This run uses the ASAP7 PDK with modified .lib files. The gates' delay, capacitance and power values were changed, so the results differ from those of the original ASAP7. The other PDK files (.lef, .gds, wire RC) are unchanged.

## src/rtl/fp2_mult_scheduler.sv

```systemverilog
`default_nettype none
// ============================================================================
// Module      : fp2_mult_scheduler
// Description : Shares one Fp^2 Montgomery multiplier pair (sub/add halves)
//               among N_REQ requesters. Define FP2_SCHED_ROUND_ROBIN_EN for
//               round-robin arbitration; fixed priority otherwise.
// Revision    : 1.0 - initial release
// ============================================================================
module fp2_mult_scheduler #(
    parameter int N_REQ          = 4,
    parameter int REQ_LOG        = $clog2(N_REQ),
    parameter int TIMEOUT_CYCLES = 4096,
    parameter int TIMEOUT_LOG    = $clog2(TIMEOUT_CYCLES + 1)
) (
    input  logic               clk,
    input  logic               rst,
    input  logic [N_REQ-1:0]   req,
    input  logic [N_REQ-1:0]   mem_release,
    output logic [N_REQ-1:0]   grant,
    output logic [REQ_LOG-1:0] grant_idx,
    output logic [N_REQ-1:0]   req_done,
    output logic               mult_start,
    input  logic               mult_sub_done,
    input  logic               mult_add_done,
    output logic               busy,
    output logic               err
);

    typedef enum logic [1:0] {
        S_IDLE  = 2'd0,
        S_START = 2'd1,
        S_RUN   = 2'd2,
        S_HOLD  = 2'd3
    } state_t;

    localparam logic [TIMEOUT_LOG-1:0] WD_LAST = TIMEOUT_LOG'(TIMEOUT_CYCLES - 1);
    localparam logic [REQ_LOG:0]       N_REQ_W = (REQ_LOG + 1)'(N_REQ);

    state_t                 state;
    logic                   sub_seen;
    logic                   add_seen;
    logic [TIMEOUT_LOG-1:0] wdog;

    logic                   sub_now;
    logic                   add_now;
    logic                   owner_release;

    logic [N_REQ-1:0]       req_rot;
    logic [REQ_LOG-1:0]     pick_base;
    logic [REQ_LOG-1:0]     pick_off;
    logic [REQ_LOG:0]       pick_sum;
    logic [REQ_LOG-1:0]     pick_idx;
    logic                   pick_valid;

`ifdef FP2_SCHED_ROUND_ROBIN_EN
    localparam logic [REQ_LOG-1:0] LAST_IDX = REQ_LOG'(N_REQ - 1);
    logic [REQ_LOG-1:0] rr_ptr;

    // Rotate so that bit 0 is the requester the pointer names.
    assign req_rot   = N_REQ'({req, req} >> rr_ptr);
    assign pick_base = rr_ptr;
`else
    assign req_rot   = req;
    assign pick_base = '0;
`endif

    always_comb begin
        pick_valid = 1'b0;
        pick_off   = '0;
        for (int k = N_REQ - 1; k >= 0; k--) begin
            if (req_rot[k]) begin
                pick_valid = 1'b1;
                pick_off   = REQ_LOG'(k);
            end
        end
        pick_sum = {1'b0, pick_base} + {1'b0, pick_off};
        if (pick_sum >= N_REQ_W) begin
            pick_sum = pick_sum - N_REQ_W;
        end
        pick_idx = pick_sum[REQ_LOG-1:0];
    end

    assign sub_now       = sub_seen | mult_sub_done;
    assign add_now       = add_seen | mult_add_done;
    assign owner_release = |(mem_release & grant);

    always_ff @(posedge clk or posedge rst) begin
        if (rst) begin
            state      <= S_IDLE;
            grant      <= '0;
            grant_idx  <= '0;
            req_done   <= '0;
            mult_start <= 1'b0;
            busy       <= 1'b0;
            err        <= 1'b0;
            sub_seen   <= 1'b0;
            add_seen   <= 1'b0;
            wdog       <= '0;
`ifdef FP2_SCHED_ROUND_ROBIN_EN
            rr_ptr     <= '0;
`endif
        end else begin
            req_done   <= '0;
            mult_start <= 1'b0;

            // Any done pulse that is not part of an active RUN is a protocol error.
            if ((state != S_RUN) && (mult_sub_done || mult_add_done)) begin
                err <= 1'b1;
            end

            case (state)
                S_IDLE: begin
                    if (pick_valid) begin
                        grant      <= N_REQ'(1) << pick_idx;
                        grant_idx  <= pick_idx;
                        mult_start <= 1'b1;
                        busy       <= 1'b1;
                        state      <= S_START;
                    end
                end

                S_START: begin
                    sub_seen <= 1'b0;
                    add_seen <= 1'b0;
                    wdog     <= '0;
                    state    <= S_RUN;
                end

                S_RUN: begin
                    if ((mult_sub_done && sub_seen) || (mult_add_done && add_seen)) begin
                        err <= 1'b1;
                    end
                    sub_seen <= sub_now;
                    add_seen <= add_now;
                    wdog     <= wdog + TIMEOUT_LOG'(1);
                    // A pair completing on the last watchdog cycle still counts as success.
                    if (sub_now && add_now) begin
                        req_done <= grant;
                        state    <= S_HOLD;
                    end else if (wdog == WD_LAST) begin
                        err      <= 1'b1;
                        req_done <= grant;
                        state    <= S_HOLD;
                    end
                end

                S_HOLD: begin
                    if (owner_release) begin
                        grant     <= '0;
                        grant_idx <= '0;
                        busy      <= 1'b0;
                        state     <= S_IDLE;
`ifdef FP2_SCHED_ROUND_ROBIN_EN
                        rr_ptr    <= (grant_idx == LAST_IDX) ? '0 : grant_idx + REQ_LOG'(1);
`endif
                    end
                end

                default: begin
                    state <= S_IDLE;
                end
            endcase
        end
    end

endmodule
`default_nettype wire

```

## config.mk

```make
export PLATFORM = asap7
export DESIGN_NAME = fp2_mult_scheduler
export DESIGN_NICKNAME = d
export VERILOG_FILES = /design/src/rtl/fp2_mult_scheduler.sv
export SDC_FILE = /design/constraint.sdc
export NUM_CORES = 1
export LEC_CHECK = 0
export ABC_AREA = 1
export BUFFER_PORTS_ARGS = -buffer_cell BUFx2_ASAP7_75t_R
export CORE_AREA = 1 1 8.2 8.4
export CORNER = TC
export CTS_CLUSTER_DIAMETER = 30
export DETAILED_ROUTE_END_ITERATION = 12
export DIE_AREA = 0 0 9.2 9.4
export GPL_ROUTABILITY_DRIVEN = 0
export PLACE_DENSITY = 0.86
export SLEW_MARGIN = 20
export SYNTH_ARGS = -nofsm -noshare
export SYNTH_HDL_FRONTEND = slang
export SYNTH_SLANG_ARGS = --single-unit
export TC_NLDM_LIB_FILES = /design/modified/asap7sc7p5t_AO_RVT_TT_nldm_211120.lib /design/modified/asap7sc7p5t_INVBUF_RVT_TT_nldm_220122.lib /design/modified/asap7sc7p5t_OA_RVT_TT_nldm_211120.lib /design/modified/asap7sc7p5t_SIMPLE_RVT_TT_nldm_211120.lib /design/modified/asap7sc7p5t_SEQ_RVT_TT_nldm_220123.lib
```

## constraint.sdc

```tcl
# times in ps, capacitances in fF
create_clock -name clk -period 225 [get_ports clk]
set_input_delay 33.75 -clock clk [delete_from_list [all_inputs] [get_ports clk]]
set_output_delay 33.75 -clock clk [all_outputs]
set_load 1 [all_outputs]
```

## asap7_excerpts/config.mk

```make
# Some lines of asap7/config.mk
# The design's config.mk overrides what is set with ?=.
export DONT_USE_CELLS          = *x1p*_ASAP7* *xp*_ASAP7*
export DONT_USE_CELLS          += SDF* ICG*
export IO_PLACER_H             ?= M4
export IO_PLACER_V             ?= M5
export PLACE_DENSITY ?= 0.60
export MIN_ROUTING_LAYER       ?= M2
export MIN_CLK_ROUTING_LAYER   ?= M4
export MAX_ROUTING_LAYER       ?= M7
```

## asap7_excerpts/tech.lef

```lef
# Some lines of asap7/lef/asap7_tech_1x_201209.lef
LAYER M1
  TYPE ROUTING ;
  DIRECTION VERTICAL ;
  PITCH 0.036 ;
  WIDTH 0.018 ;
END M1
LAYER M2
  TYPE ROUTING ;
  DIRECTION HORIZONTAL ;
  WIDTH 0.018 ;
  PITCH 0.045 0.036 ;
END M2
LAYER M3
  TYPE ROUTING ;
  DIRECTION VERTICAL ;
  PITCH 0.036 ;
  WIDTH 0.018 ;
END M3
LAYER M4
  TYPE ROUTING ;
  DIRECTION HORIZONTAL ;
  PITCH 0.048 ;
  WIDTH 0.024 ;
END M4
LAYER M5
  TYPE ROUTING ;
  DIRECTION VERTICAL ;
  PITCH 0.048 ;
  WIDTH 0.024 ;
END M5
LAYER M6
  TYPE ROUTING ;
  DIRECTION HORIZONTAL ;
  PITCH 0.064 ;
  WIDTH 0.032 ;
END M6
LAYER M7
  TYPE ROUTING ;
  DIRECTION VERTICAL ;
  PITCH 0.064 ;
  WIDTH 0.032 ;
  TYPE ROUTING ;
  DIRECTION VERTICAL ;
END M7
# Some lines of asap7/lef/asap7sc7p5t_28_R_1x_220121a.lef
SITE asap7sc7p5t
  CLASS CORE ;
  SIZE 0.054 BY 0.270 ;
END asap7sc7p5t
```

## asap7_excerpts/setRC.tcl

```tcl
# Some lines of asap7/setRC.tcl
# kohm/um and fF/um, for estimates until the routed wires are extracted.
set_layer_rc -layer M2 -resistance 4.62311E-02 -capacitance 1.84542E-01
set_layer_rc -layer M3 -resistance 3.63251E-02 -capacitance 1.53955E-01
set_layer_rc -layer M4 -resistance 2.03083E-02 -capacitance 1.89434E-01
set_layer_rc -layer M5 -resistance 1.93005E-02 -capacitance 1.71593E-01
set_layer_rc -layer M6 -resistance 1.18619E-02 -capacitance 1.76146E-01
set_layer_rc -layer M7 -resistance 1.25311E-02 -capacitance 1.47030E-01
set_wire_rc -signal -resistance 3.23151E-02 -capacitance 1.73323E-01
set_wire_rc -clock -resistance 5.13971E-02 -capacitance 1.44549E-01
```

## asap7_excerpts/modified/cells.lib

```liberty
/* modified .lib: these are not the original PDK's values */
/* Excerpt of the modified library that the flow read. Cells: for some kinds of gate, the type with
   the most total area after synthesis. Some cells of the worst setup path after layout are
   included. Some of that path's arcs have their delay table, with only the index points near the
   path's slews and loads. Further tables are examples, with their first few index points only. All
   files have the units and conditions of the first. Other cells, attributes and tables are omitted.
   */
/* /design/modified/asap7sc7p5t_AO_RVT_TT_nldm_211120.lib (modified) */
library (asap7sc7p5t_AO_RVT_TT_nldm_211120) {
  delay_model : table_lookup;
  capacitive_load_unit (1,ff);
  leakage_power_unit : "1pW";
  time_unit : "1ps";
  voltage_unit : "1V";
  input_threshold_pct_fall : 50;
  input_threshold_pct_rise : 50;
  nom_voltage : 0.7;
  output_threshold_pct_fall : 50;
  output_threshold_pct_rise : 50;
  slew_lower_threshold_pct_fall : 10;
  slew_lower_threshold_pct_rise : 10;
  slew_upper_threshold_pct_fall : 90;
  slew_upper_threshold_pct_rise : 90;
  lu_table_template (delay_template_7x7_x1) {
    variable_1 : input_net_transition;
    variable_2 : total_output_net_capacitance;
  }
  power_lut_template (power_template_7x7_x1) {
    variable_1 : input_transition_time;
    variable_2 : total_output_net_capacitance;
  }
  cell (AOI21x1_ASAP7_75t_R) {
    area : 0.11664;
    leakage_power () {
      value : 231.065;
    }
    pin (Y) {
      direction : output;
      function : "(!A1 * !B) + (!A2 * !B)";
      timing () {
        related_pin : "A1";
        timing_sense : negative_unate;
        timing_type : combinational;
        cell_rise (delay_template_7x7_x1) {
          index_1 ("5, 10, 20");
          index_2 ("0.36, 0.72");
          values ( \
            "8.96415, 10.6406", \
            "10.3324, 11.9929", \
            "12.374, 14.373" \
          );
        }
      }
      internal_power () {
        related_pin : "B";
        when : "(!A1 * !A2)";
        rise_power (power_template_7x7_x1) {
          index_1 ("5, 10, 20");
          index_2 ("0.36, 0.72");
          values ( \
            "0.344974, 0.350341", \
            "0.33716, 0.343837", \
            "0.336804, 0.336721" \
          );
        }
      }
    }
    pin (A1) {
      direction : input;
      capacitance : 1.16815;
    }
    pin (A2) {
      direction : input;
      capacitance : 1.01145;
    }
    pin (B) {
      direction : input;
      capacitance : 1.19109;
    }
  }
}
/* /design/modified/asap7sc7p5t_INVBUF_RVT_TT_nldm_220122.lib (modified) */
library (asap7sc7p5t_INVBUF_RVT_TT_nldm_211120) {
  lu_table_template (delay_template_7x7_x1) {
    variable_1 : input_net_transition;
    variable_2 : total_output_net_capacitance;
  }
  cell (BUFx12f_ASAP7_75t_R) {
    area : 0.26244;
    leakage_power () {
      value : 1923.58;
    }
    pin (Y) {
      direction : output;
      function : "A";
      timing () {
        related_pin : "A";
        timing_sense : positive_unate;
        timing_type : combinational;
        cell_rise (delay_template_7x7_x1) {
          index_1 ("5, 10, 20");
          index_2 ("5.76, 11.52");
          values ( \
            "11.8452, 13.8647", \
            "13.2296, 15.2467", \
            "15.7513, 17.7587" \
          );
        }
      }
    }
    pin (A) {
      direction : input;
      capacitance : 2.17888;
    }
  }
  cell (INVx1_ASAP7_75t_R) {
    area : 0.04374;
    leakage_power () {
      value : 73.1571;
    }
    pin (Y) {
      direction : output;
      function : "!A";
      timing () {
        related_pin : "A";
        timing_sense : negative_unate;
        timing_type : combinational;
        cell_rise (delay_template_7x7_x1) {
          index_1 ("5, 10, 20");
          index_2 ("0.72, 1.44");
          values ( \
            "7.73601, 11.0222", \
            "9.74328, 13.0098", \
            "12.9844, 17.1008" \
          );
        }
      }
    }
    pin (A) {
      direction : input;
      capacitance : 0.805906;
    }
  }
}
/* /design/modified/asap7sc7p5t_OA_RVT_TT_nldm_211120.lib (modified) */
library (asap7sc7p5t_OA_RVT_TT_nldm_211120) {
  lu_table_template (delay_template_7x7_x1) {
    variable_1 : input_net_transition;
    variable_2 : total_output_net_capacitance;
  }
  cell (OAI21x1_ASAP7_75t_R) {
    area : 0.11664;
    leakage_power () {
      value : 267.562;
    }
    pin (Y) {
      direction : output;
      function : "(!A1 * !A2) + (!B)";
      timing () {
        related_pin : "A2";
        timing_sense : negative_unate;
        timing_type : combinational;
        cell_rise (delay_template_7x7_x1) {
          index_1 ("5, 10, 20, 40");
          index_2 ("0.72, 1.44, 2.88");
          values ( \
            "11.3654, 14.4851, 20.6763", \
            "12.86, 15.9884, 22.2015", \
            "15.5741, 18.9296, 25.1417", \
            "19.548, 23.5531, 30.6991" \
          );
        }
      }
    }
    pin (A1) {
      direction : input;
      capacitance : 1.10128;
    }
    pin (A2) {
      direction : input;
      capacitance : 0.942972;
    }
    pin (B) {
      direction : input;
      capacitance : 1.23818;
    }
  }
}
/* /design/modified/asap7sc7p5t_SIMPLE_RVT_TT_nldm_211120.lib (modified) */
library (asap7sc7p5t_SIMPLE_RVT_TT_nldm_211120) {
  lu_table_template (delay_template_7x7_x1) {
    variable_1 : input_net_transition;
    variable_2 : total_output_net_capacitance;
  }
  power_lut_template (power_template_7x7_x1) {
    variable_1 : input_transition_time;
    variable_2 : total_output_net_capacitance;
  }
  cell (AND2x4_ASAP7_75t_R) {
    area : 0.1458;
    leakage_power () {
      value : 742.941;
    }
    pin (Y) {
      direction : output;
      function : "(A * B)";
    }
    pin (A) {
      direction : input;
      capacitance : 1.23761;
    }
    pin (B) {
      direction : input;
      capacitance : 1.19356;
    }
  }
  cell (AND3x1_ASAP7_75t_R) {
    area : 0.08748;
    pin (Y) {
      direction : output;
      function : "(A * B * C)";
      timing () {
        related_pin : "B";
        timing_sense : positive_unate;
        timing_type : combinational;
        cell_rise (delay_template_7x7_x1) {
          index_1 ("20, 40");
          index_2 ("0.72, 1.44");
          values ( \
            "25.8347, 29.478", \
            "29.6507, 33.4189" \
          );
        }
      }
    }
    pin (A) {
      direction : input;
      capacitance : 0.713604;
    }
    pin (B) {
      direction : input;
      capacitance : 0.669148;
    }
    pin (C) {
      direction : input;
      capacitance : 0.668271;
    }
  }
  cell (NAND2x1_ASAP7_75t_R) {
    area : 0.08748;
    leakage_power () {
      value : 159.662;
    }
    pin (Y) {
      direction : output;
      function : "(!A) + (!B)";
      timing () {
        related_pin : "A";
        timing_sense : negative_unate;
        timing_type : combinational;
        cell_rise (delay_template_7x7_x1) {
          index_1 ("5, 10, 20");
          index_2 ("0.72, 1.44");
          values ( \
            "12.8676, 16.5432", \
            "14.9947, 18.791", \
            "19.5309, 23.2556" \
          );
        }
      }
    }
    pin (A) {
      direction : input;
      capacitance : 1.0694;
    }
    pin (B) {
      direction : input;
      capacitance : 1.06956;
    }
  }
  cell (NOR2x1_ASAP7_75t_R) {
    area : 0.08748;
    leakage_power () {
      value : 106.682;
    }
    pin (Y) {
      direction : output;
      function : "(!A * !B)";
      timing () {
        related_pin : "A";
        timing_sense : negative_unate;
        timing_type : combinational;
        cell_rise (delay_template_7x7_x1) {
          index_1 ("5, 10");
          index_2 ("0.72, 1.44");
          values ( \
            "7.12204, 9.27502", \
            "8.27587, 10.4459" \
          );
        }
      }
      internal_power () {
        related_pin : "B";
        rise_power (power_template_7x7_x1) {
          index_1 ("5, 10, 20");
          index_2 ("0.72, 1.44");
          values ( \
            "0.239485, 0.244179", \
            "0.231893, 0.239114", \
            "0.226679, 0.230527" \
          );
        }
      }
    }
    pin (A) {
      direction : input;
      capacitance : 1.37186;
    }
    pin (B) {
      direction : input;
      capacitance : 1.39354;
    }
  }
  cell (OR2x2_ASAP7_75t_R) {
    area : 0.08748;
    pin (Y) {
      direction : output;
      function : "(A) + (B)";
      timing () {
        related_pin : "A";
        timing_sense : positive_unate;
        timing_type : combinational;
        cell_fall (delay_template_7x7_x1) {
          index_1 ("5, 10");
          index_2 ("2.88, 5.76, 11.52");
          values ( \
            "19.5096, 23.6532, 30.9602", \
            "20.5057, 24.6595, 31.9917" \
          );
        }
      }
    }
    pin (A) {
      direction : input;
      capacitance : 0.516851;
    }
    pin (B) {
      direction : input;
      capacitance : 0.531179;
    }
  }
  cell (OR2x4_ASAP7_75t_R) {
    area : 0.11664;
    pin (Y) {
      direction : output;
      function : "(A) + (B)";
      timing () {
        related_pin : "B";
        timing_sense : positive_unate;
        timing_type : combinational;
        cell_fall (delay_template_7x7_x1) {
          index_1 ("10, 20");
          index_2 ("2.88, 5.76");
          values ( \
            "24.5026, 27.4597", \
            "26.7452, 29.7009" \
          );
        }
      }
    }
    pin (A) {
      direction : input;
      capacitance : 0.51553;
    }
    pin (B) {
      direction : input;
      capacitance : 0.530352;
    }
  }
  cell (OR2x6_ASAP7_75t_R) {
    area : 0.17496;
    pin (Y) {
      direction : output;
      function : "(A) + (B)";
      timing () {
        related_pin : "A";
        timing_sense : positive_unate;
        timing_type : combinational;
        cell_fall (delay_template_7x7_x1) {
          index_1 ("20, 40");
          index_2 ("2.88, 5.76");
          values ( \
            "21.6632, 23.7356", \
            "26.4182, 28.4793" \
          );
        }
      }
    }
    pin (A) {
      direction : input;
      capacitance : 1.0371;
    }
    pin (B) {
      direction : input;
      capacitance : 1.02298;
    }
  }
  cell (OR3x1_ASAP7_75t_R) {
    area : 0.08748;
    leakage_power () {
      value : 210.415;
    }
    pin (Y) {
      direction : output;
      function : "(A) + (B) + (C)";
    }
    pin (A) {
      direction : input;
      capacitance : 0.603339;
    }
    pin (B) {
      direction : input;
      capacitance : 0.564123;
    }
    pin (C) {
      direction : input;
      capacitance : 0.564415;
    }
  }
  cell (TIEHIx1_ASAP7_75t_R) {
    area : 0.04374;
    leakage_power () {
      value : 1.39416;
    }
    pin (H) {
      direction : output;
      function : "1";
    }
  }
}
/* /design/modified/asap7sc7p5t_SEQ_RVT_TT_nldm_220123.lib (modified) */
library (asap7sc7p5t_SEQ_RVT_TT_nldm_220123) {
  lu_table_template (delay_template_7x7) {
    variable_1 : input_net_transition;
    variable_2 : total_output_net_capacitance;
  }
  power_lut_template (passive_power_template_7x1) {
    variable_1 : input_transition_time;
  }
  cell (DFFASRHQNx1_ASAP7_75t_R) {
    area : 0.37908;
    leakage_power () {
      value : 680.99;
    }
    pin (QN) {
      direction : output;
      function : "IQN";
      timing () {
        related_pin : "CLK";
        timing_sense : non_unate;
        timing_type : rising_edge;
        cell_fall (delay_template_7x7) {
          index_1 ("20, 40, 80");
          index_2 ("0.72, 1.44, 2.88");
          values ( \
            "67.7145, 74.5959, 85.3213", \
            "74.391, 81.2806, 92.0092", \
            "84.0657, 90.9781, 101.71" \
          );
        }
      }
    }
    pin (CLK) {
      direction : input;
      capacitance : 0.495302;
      internal_power () {
        when : "(!D * !RESETN * !SETN * !QN)";
        rise_power (passive_power_template_7x1) {
          index_1 ("5, 10, 20");
          values ( \
            "0.234972, 0.232415, 0.228121" \
          );
        }
      }
    }
    pin (D) {
      direction : input;
      capacitance : 0.600997;
    }
    pin (RESETN) {
      direction : input;
      capacitance : 0.791575;
    }
    pin (SETN) {
      direction : input;
      capacitance : 1.15501;
    }
    ff (IQN,IQNN) {
      clear : "!SETN";
      clocked_on : "CLK";
      next_state : "!D";
      preset : "!RESETN";
    }
  }
}
```

(results with the modified .lib)
== The excerpt's cells in the synthesized netlist ==
{| class="wikitable"
|+ Instances and area
! library cell !! number !! area of all instances (um^2)
|-
| DFFASRHQNx1 || 30 || 11.372
|-
| AOI21x1 || 15 || 1.750
|-
| NOR2x1 || 20 || 1.750
|-
| OR3x1 || 20 || 1.750
|-
| OAI21x1 || 12 || 1.400
|-
| INVx1 || 31 || 1.356
|-
| OR2x2 || 12 || 1.050
|-
| OR2x6 || 4 || 0.700
|-
| AND2x4 || 2 || 0.292
|-
| BUFx12f || 1 || 0.262
|-
| NAND2x1 || 3 || 0.262
|-
| AND3x1 || 2 || 0.175
|-
| OR2x4 || 1 || 0.117
|-
| TIEHIx1 || 1 || 0.044
|-
| other types (14) || 34 || 3.835
|-
| total || 188 || 26.113
|}

== Worst setup path after layout, arc by arc ==
Loads are pin plus wire capacitance. Wire resistance can move a delay away from a plain table lookup.

* Path kind: flip-flop to flip-flop
* Clock arrival at the launching flip-flop: 38.1 ps

{| class="wikitable"
|+ Arcs
! library cell !! pins !! edge in and out !! input wire delay (ps) !! input slew (ps) !! load capacitance (fF) !! arc delay (ps) !! arrival at the output (ps)
|-
| DFFASRHQNx1 || CLK to QN || rise to fall || 0.0 || 23.8 || 1.83 || 78.7 || 116.8
|-
| OR2x6 || A to Y || fall to fall || 0.2 || 36.7 || 2.21 || 25.1 || 142.0
|-
| OR2x2 || A to Y || fall to fall || 0.2 || 7.9 || 5.43 || 23.4 || 165.6
|-
| OR2x4 || B to Y || fall to fall || 0.7 || 18.9 || 4.68 || 28.1 || 194.4
|-
| OAI21x1 || A2 to Y || fall to rise || 0.7 || 14.2 || 2.09 || 20.0 || 215.0
|-
| AND3x1 || B to Y || rise to rise || 0.1 || 31.0 || 0.64 || 27.5 || 242.7
|}

* Data arrival time: 242.7 ps
* Data required time: 243.0 ps
* Setup slack: 0.3 ps

(results with the modified .lib)
==> impl_metrics.py <==
metrics = {
    "status": {
        "run_status": "completed",
    },
    "global_route": {
        "grt_usage_pct": 6.14,
        "grt_max_degree": 31,
        "overflow": 0,
        "grt_util_m2_pct": 13.5,
        "grt_pass1_wl_um": 697,
        "grt_pass1_vias": 1693,
        "gr-usage-m4_pct": 1.44,
        "grt_use_m3_pct": 12.3,
        "busiest_layer": "M2",
    },
    "floorplanning": {
        "core_area_sq_um": 52.0,
        "die_w_um": 9.20,
        "fp.dieH_um": 9.40,
        "rows": 27,
        "ioPinCount": 25,
        "start_util_pct": 50.3,
        "die_area_sq_um": 86.5,
    },
    "sta": {
        "setup_ws_ps": 0.297,
        "fin_skew_ps": 3.63,
        "finalHoldViolCount": 0,
        "slew_headroom_pct": 76.5,
        "clock.fmax_mhz": 4450,
        "slew_viol_final": 0,
        "period_needed_ps": 225,
        "min_period_over_period_pct": 99.9,
        "setup_viol": 0,
        "worst_slew_pin_slew_ps": 75.3,
        "rsz0062_at_grt": "yes",
        "tns_ps": 0,
    },
    "power_and_ir_drop": {
        "p_per_area_nw_per_um2": 20000,
        "static-leakage-power_nw": 52.8,
        "vdd_drop_max_mv": 6.25,
    },
    "drt": {
        "drc_errors": 0,
        "viasPerCell": 5.41,
        "route.vias.total": 1765,
        "wl_m3_um": 193,
        "drt-total-wl_um": 394,
        "wirelength_m2_um": 151,
        "wl_per_cell_um": 1.21,
        "final_antenna_net_count": 0,
        "wl_m4_um": 29,
        "drt_iter0_markers": 29,
        "dr.pass1.iters": 2,
    },
    "synthesis": {
        "syn_inst": 188,
        "ys_types": 28,
        "syn_avg_cell_area_sq_um": 0.139,
        "netlist_area_sq_um": 26.1,
        "ys_ff_latch": 30,
        "seq_area_frac_synth_pct": 43.6,
        "ys_warn_count": 1,
    },
    "critical_path": {
        "critPathKind": "reg2reg",
        "crit_fanout": 5,
        "cp_slowest_stage_delay_ps": 79,
        "end_kind": "flip-flop",
        "r2r_cells": 5,
        "critPathRequiredTime_ps": 243,
        "arrival_ps": 243,
        "cp-start-kind": "flip-flop",
        "crit_slowest_cell": "DFFASRHQNx1",
        "crit_chain": "OR2x6 -> OR2x2 -> OR2x4 -> OAI21x1 -> AND3x1",
    },
    "placed_design": {
        "io_buffers": 24,
        "dpl_cell_area_sq_um": 32.5,
        "placed_cells": 316,
        "detailed_place_hpwl_um": 325,
        "place_ws_ps": 0.398,
    },
    "cells_and_area": {
        "regArea_sq_um": 11.4,
        "multi_input_area_sq_um": 12.4,
        "layout_commonest_cell": "INVx1",
        "final_util_pct": 64.2,
        "syn_to_final_growth_pct": 27.7,
        "postLayoutCellArea_sq_um": 33.3,
        "nNetsFinal": 283,
        "layout_common_cells": "INVx1 (31), DFFASRHQNx1 (30), TIEHIx1 (30), BUFx2 (30), BUFx3 (25)",
        "fill_cells": 267,
        "final-instance-count-excl-fill": 326,
        "insertedDiodeCount": 0,
        "drive_gt1_share_pct": 35.7,
    },
    "clock_network": {
        "cts_max_path_buffers": 2,
        "clkLatencyLatePin_ps": 38,
        "cts_buffers": 5,
        "cts_root_buf": "BUFx2",
        "clk_pin_slew_worst_paths_ps": 24,
        "h-tree-depth": 2,
        "cts_num_sinks": 30,
        "cts_tree": "done",
    },
    "hold_path": {
        "worstHoldPathType": "in2async",
    },
    "job": {
        "maxCapViolations": 0,
    },
}
through the flow:
step	power [W]	hold WS (ps)
after CTS	0.000664	8.81
after global placement	0.000572	55.5
after floorplan	0.000505	42.1
after global routing	0.000696	10.2
final	0.000668	7.47
after detailed placement	0.000578	56.7
flip-flops by register name, summed over array words and instances, names as in the netlist:
name	cells
add_seen	1
mult_start	1
grant	4
state	2
wdog	13
grant_idx	2
busy	1
req_done	4
sub_seen	1
err	1
worst max-delay path, delay by kind of cell (launching register included):
kind / cells / cell delay (ps)
compound gates: 1 / 20
flops: 1 / 79
simple gates: 4 / 104
metal layers:
layer  vias to the layer above  share of wire (%)
M6                           0                  0
M3                          70                 49
M1                         729                  -
M5                           0                4.8
M7                           -                  0
M2                         949                 38
M4                          17                7.4
cells in the mapped netlist (all sizes together):
master     number  share of area, %
TIEHI           1              0.17
NOR3            5               3.1
NOR2           25               9.5
OAI22           1              0.56
DFFASRHQN      30                44
NAND2           4               1.6
AND3            2              0.67
AND2            2               1.1
INV            37               6.9
AOI21          15               6.7
OA21            2              0.78
BUF             4               2.0
AO22            1              0.50
AO32            1              0.50
AO21            7               2.4
OR3            22               7.5
OR2            17               7.1
OAI21          12               5.4
repair_timing:
item | CTS | global route
endpoints found under the setup margin | 0 | 11
hold buffers | 0 | 0
resized for setup | 0 | 1
setup buffers | 0 | 2
kinds of logic after synthesis:
| logic type | share of synthesized area (%) |
|---|---|
| AO/OA/AOI/OAI | 16.8 |
| flip-flops | 43.6 |
| buffers and inverters | 8.93 |
| other | 0.168 |
| AND/OR/NAND/NOR | 30.5 |
final cells by class:
| class | count | area share [%] |
|---|---|---|
| tap | 54 | 4.72 |
| sequential | 30 | 34.1 |
| tie | 30 | 3.94 |
| clock inverter | 1 | 0.175 |
| multi-input combinational | 116 | 37.3 |
| inverter | 37 | 5.47 |
| timing repair buffer | 51 | 12.7 |
| clock buffer | 7 | 1.66 |
power breakdown:
group | internal, W | switching, W | total [W]
sequential | 0.000142 | 0.0000195 | 0.000162
combinational | 0.000173 | 0.000246 | 0.000419
clock | 0.0000323 | 0.0000553 | 0.0000876
final timing paths:
path                              start      endpoint  slack, ps
setup / recovery                wdog[4]      state[0]        0.3
hold / removal                      rst   req_done[3]          7
setup reg to reg                wdog[4]      state[0]        0.3
hold reg to reg            grant_idx[1]  grant_idx[1]         66
max in group asynchronous           rst  grant_idx[1]        189
min in group clk                 req[0]  grant_idx[0]         12
(Power assumes the default switching activity.)
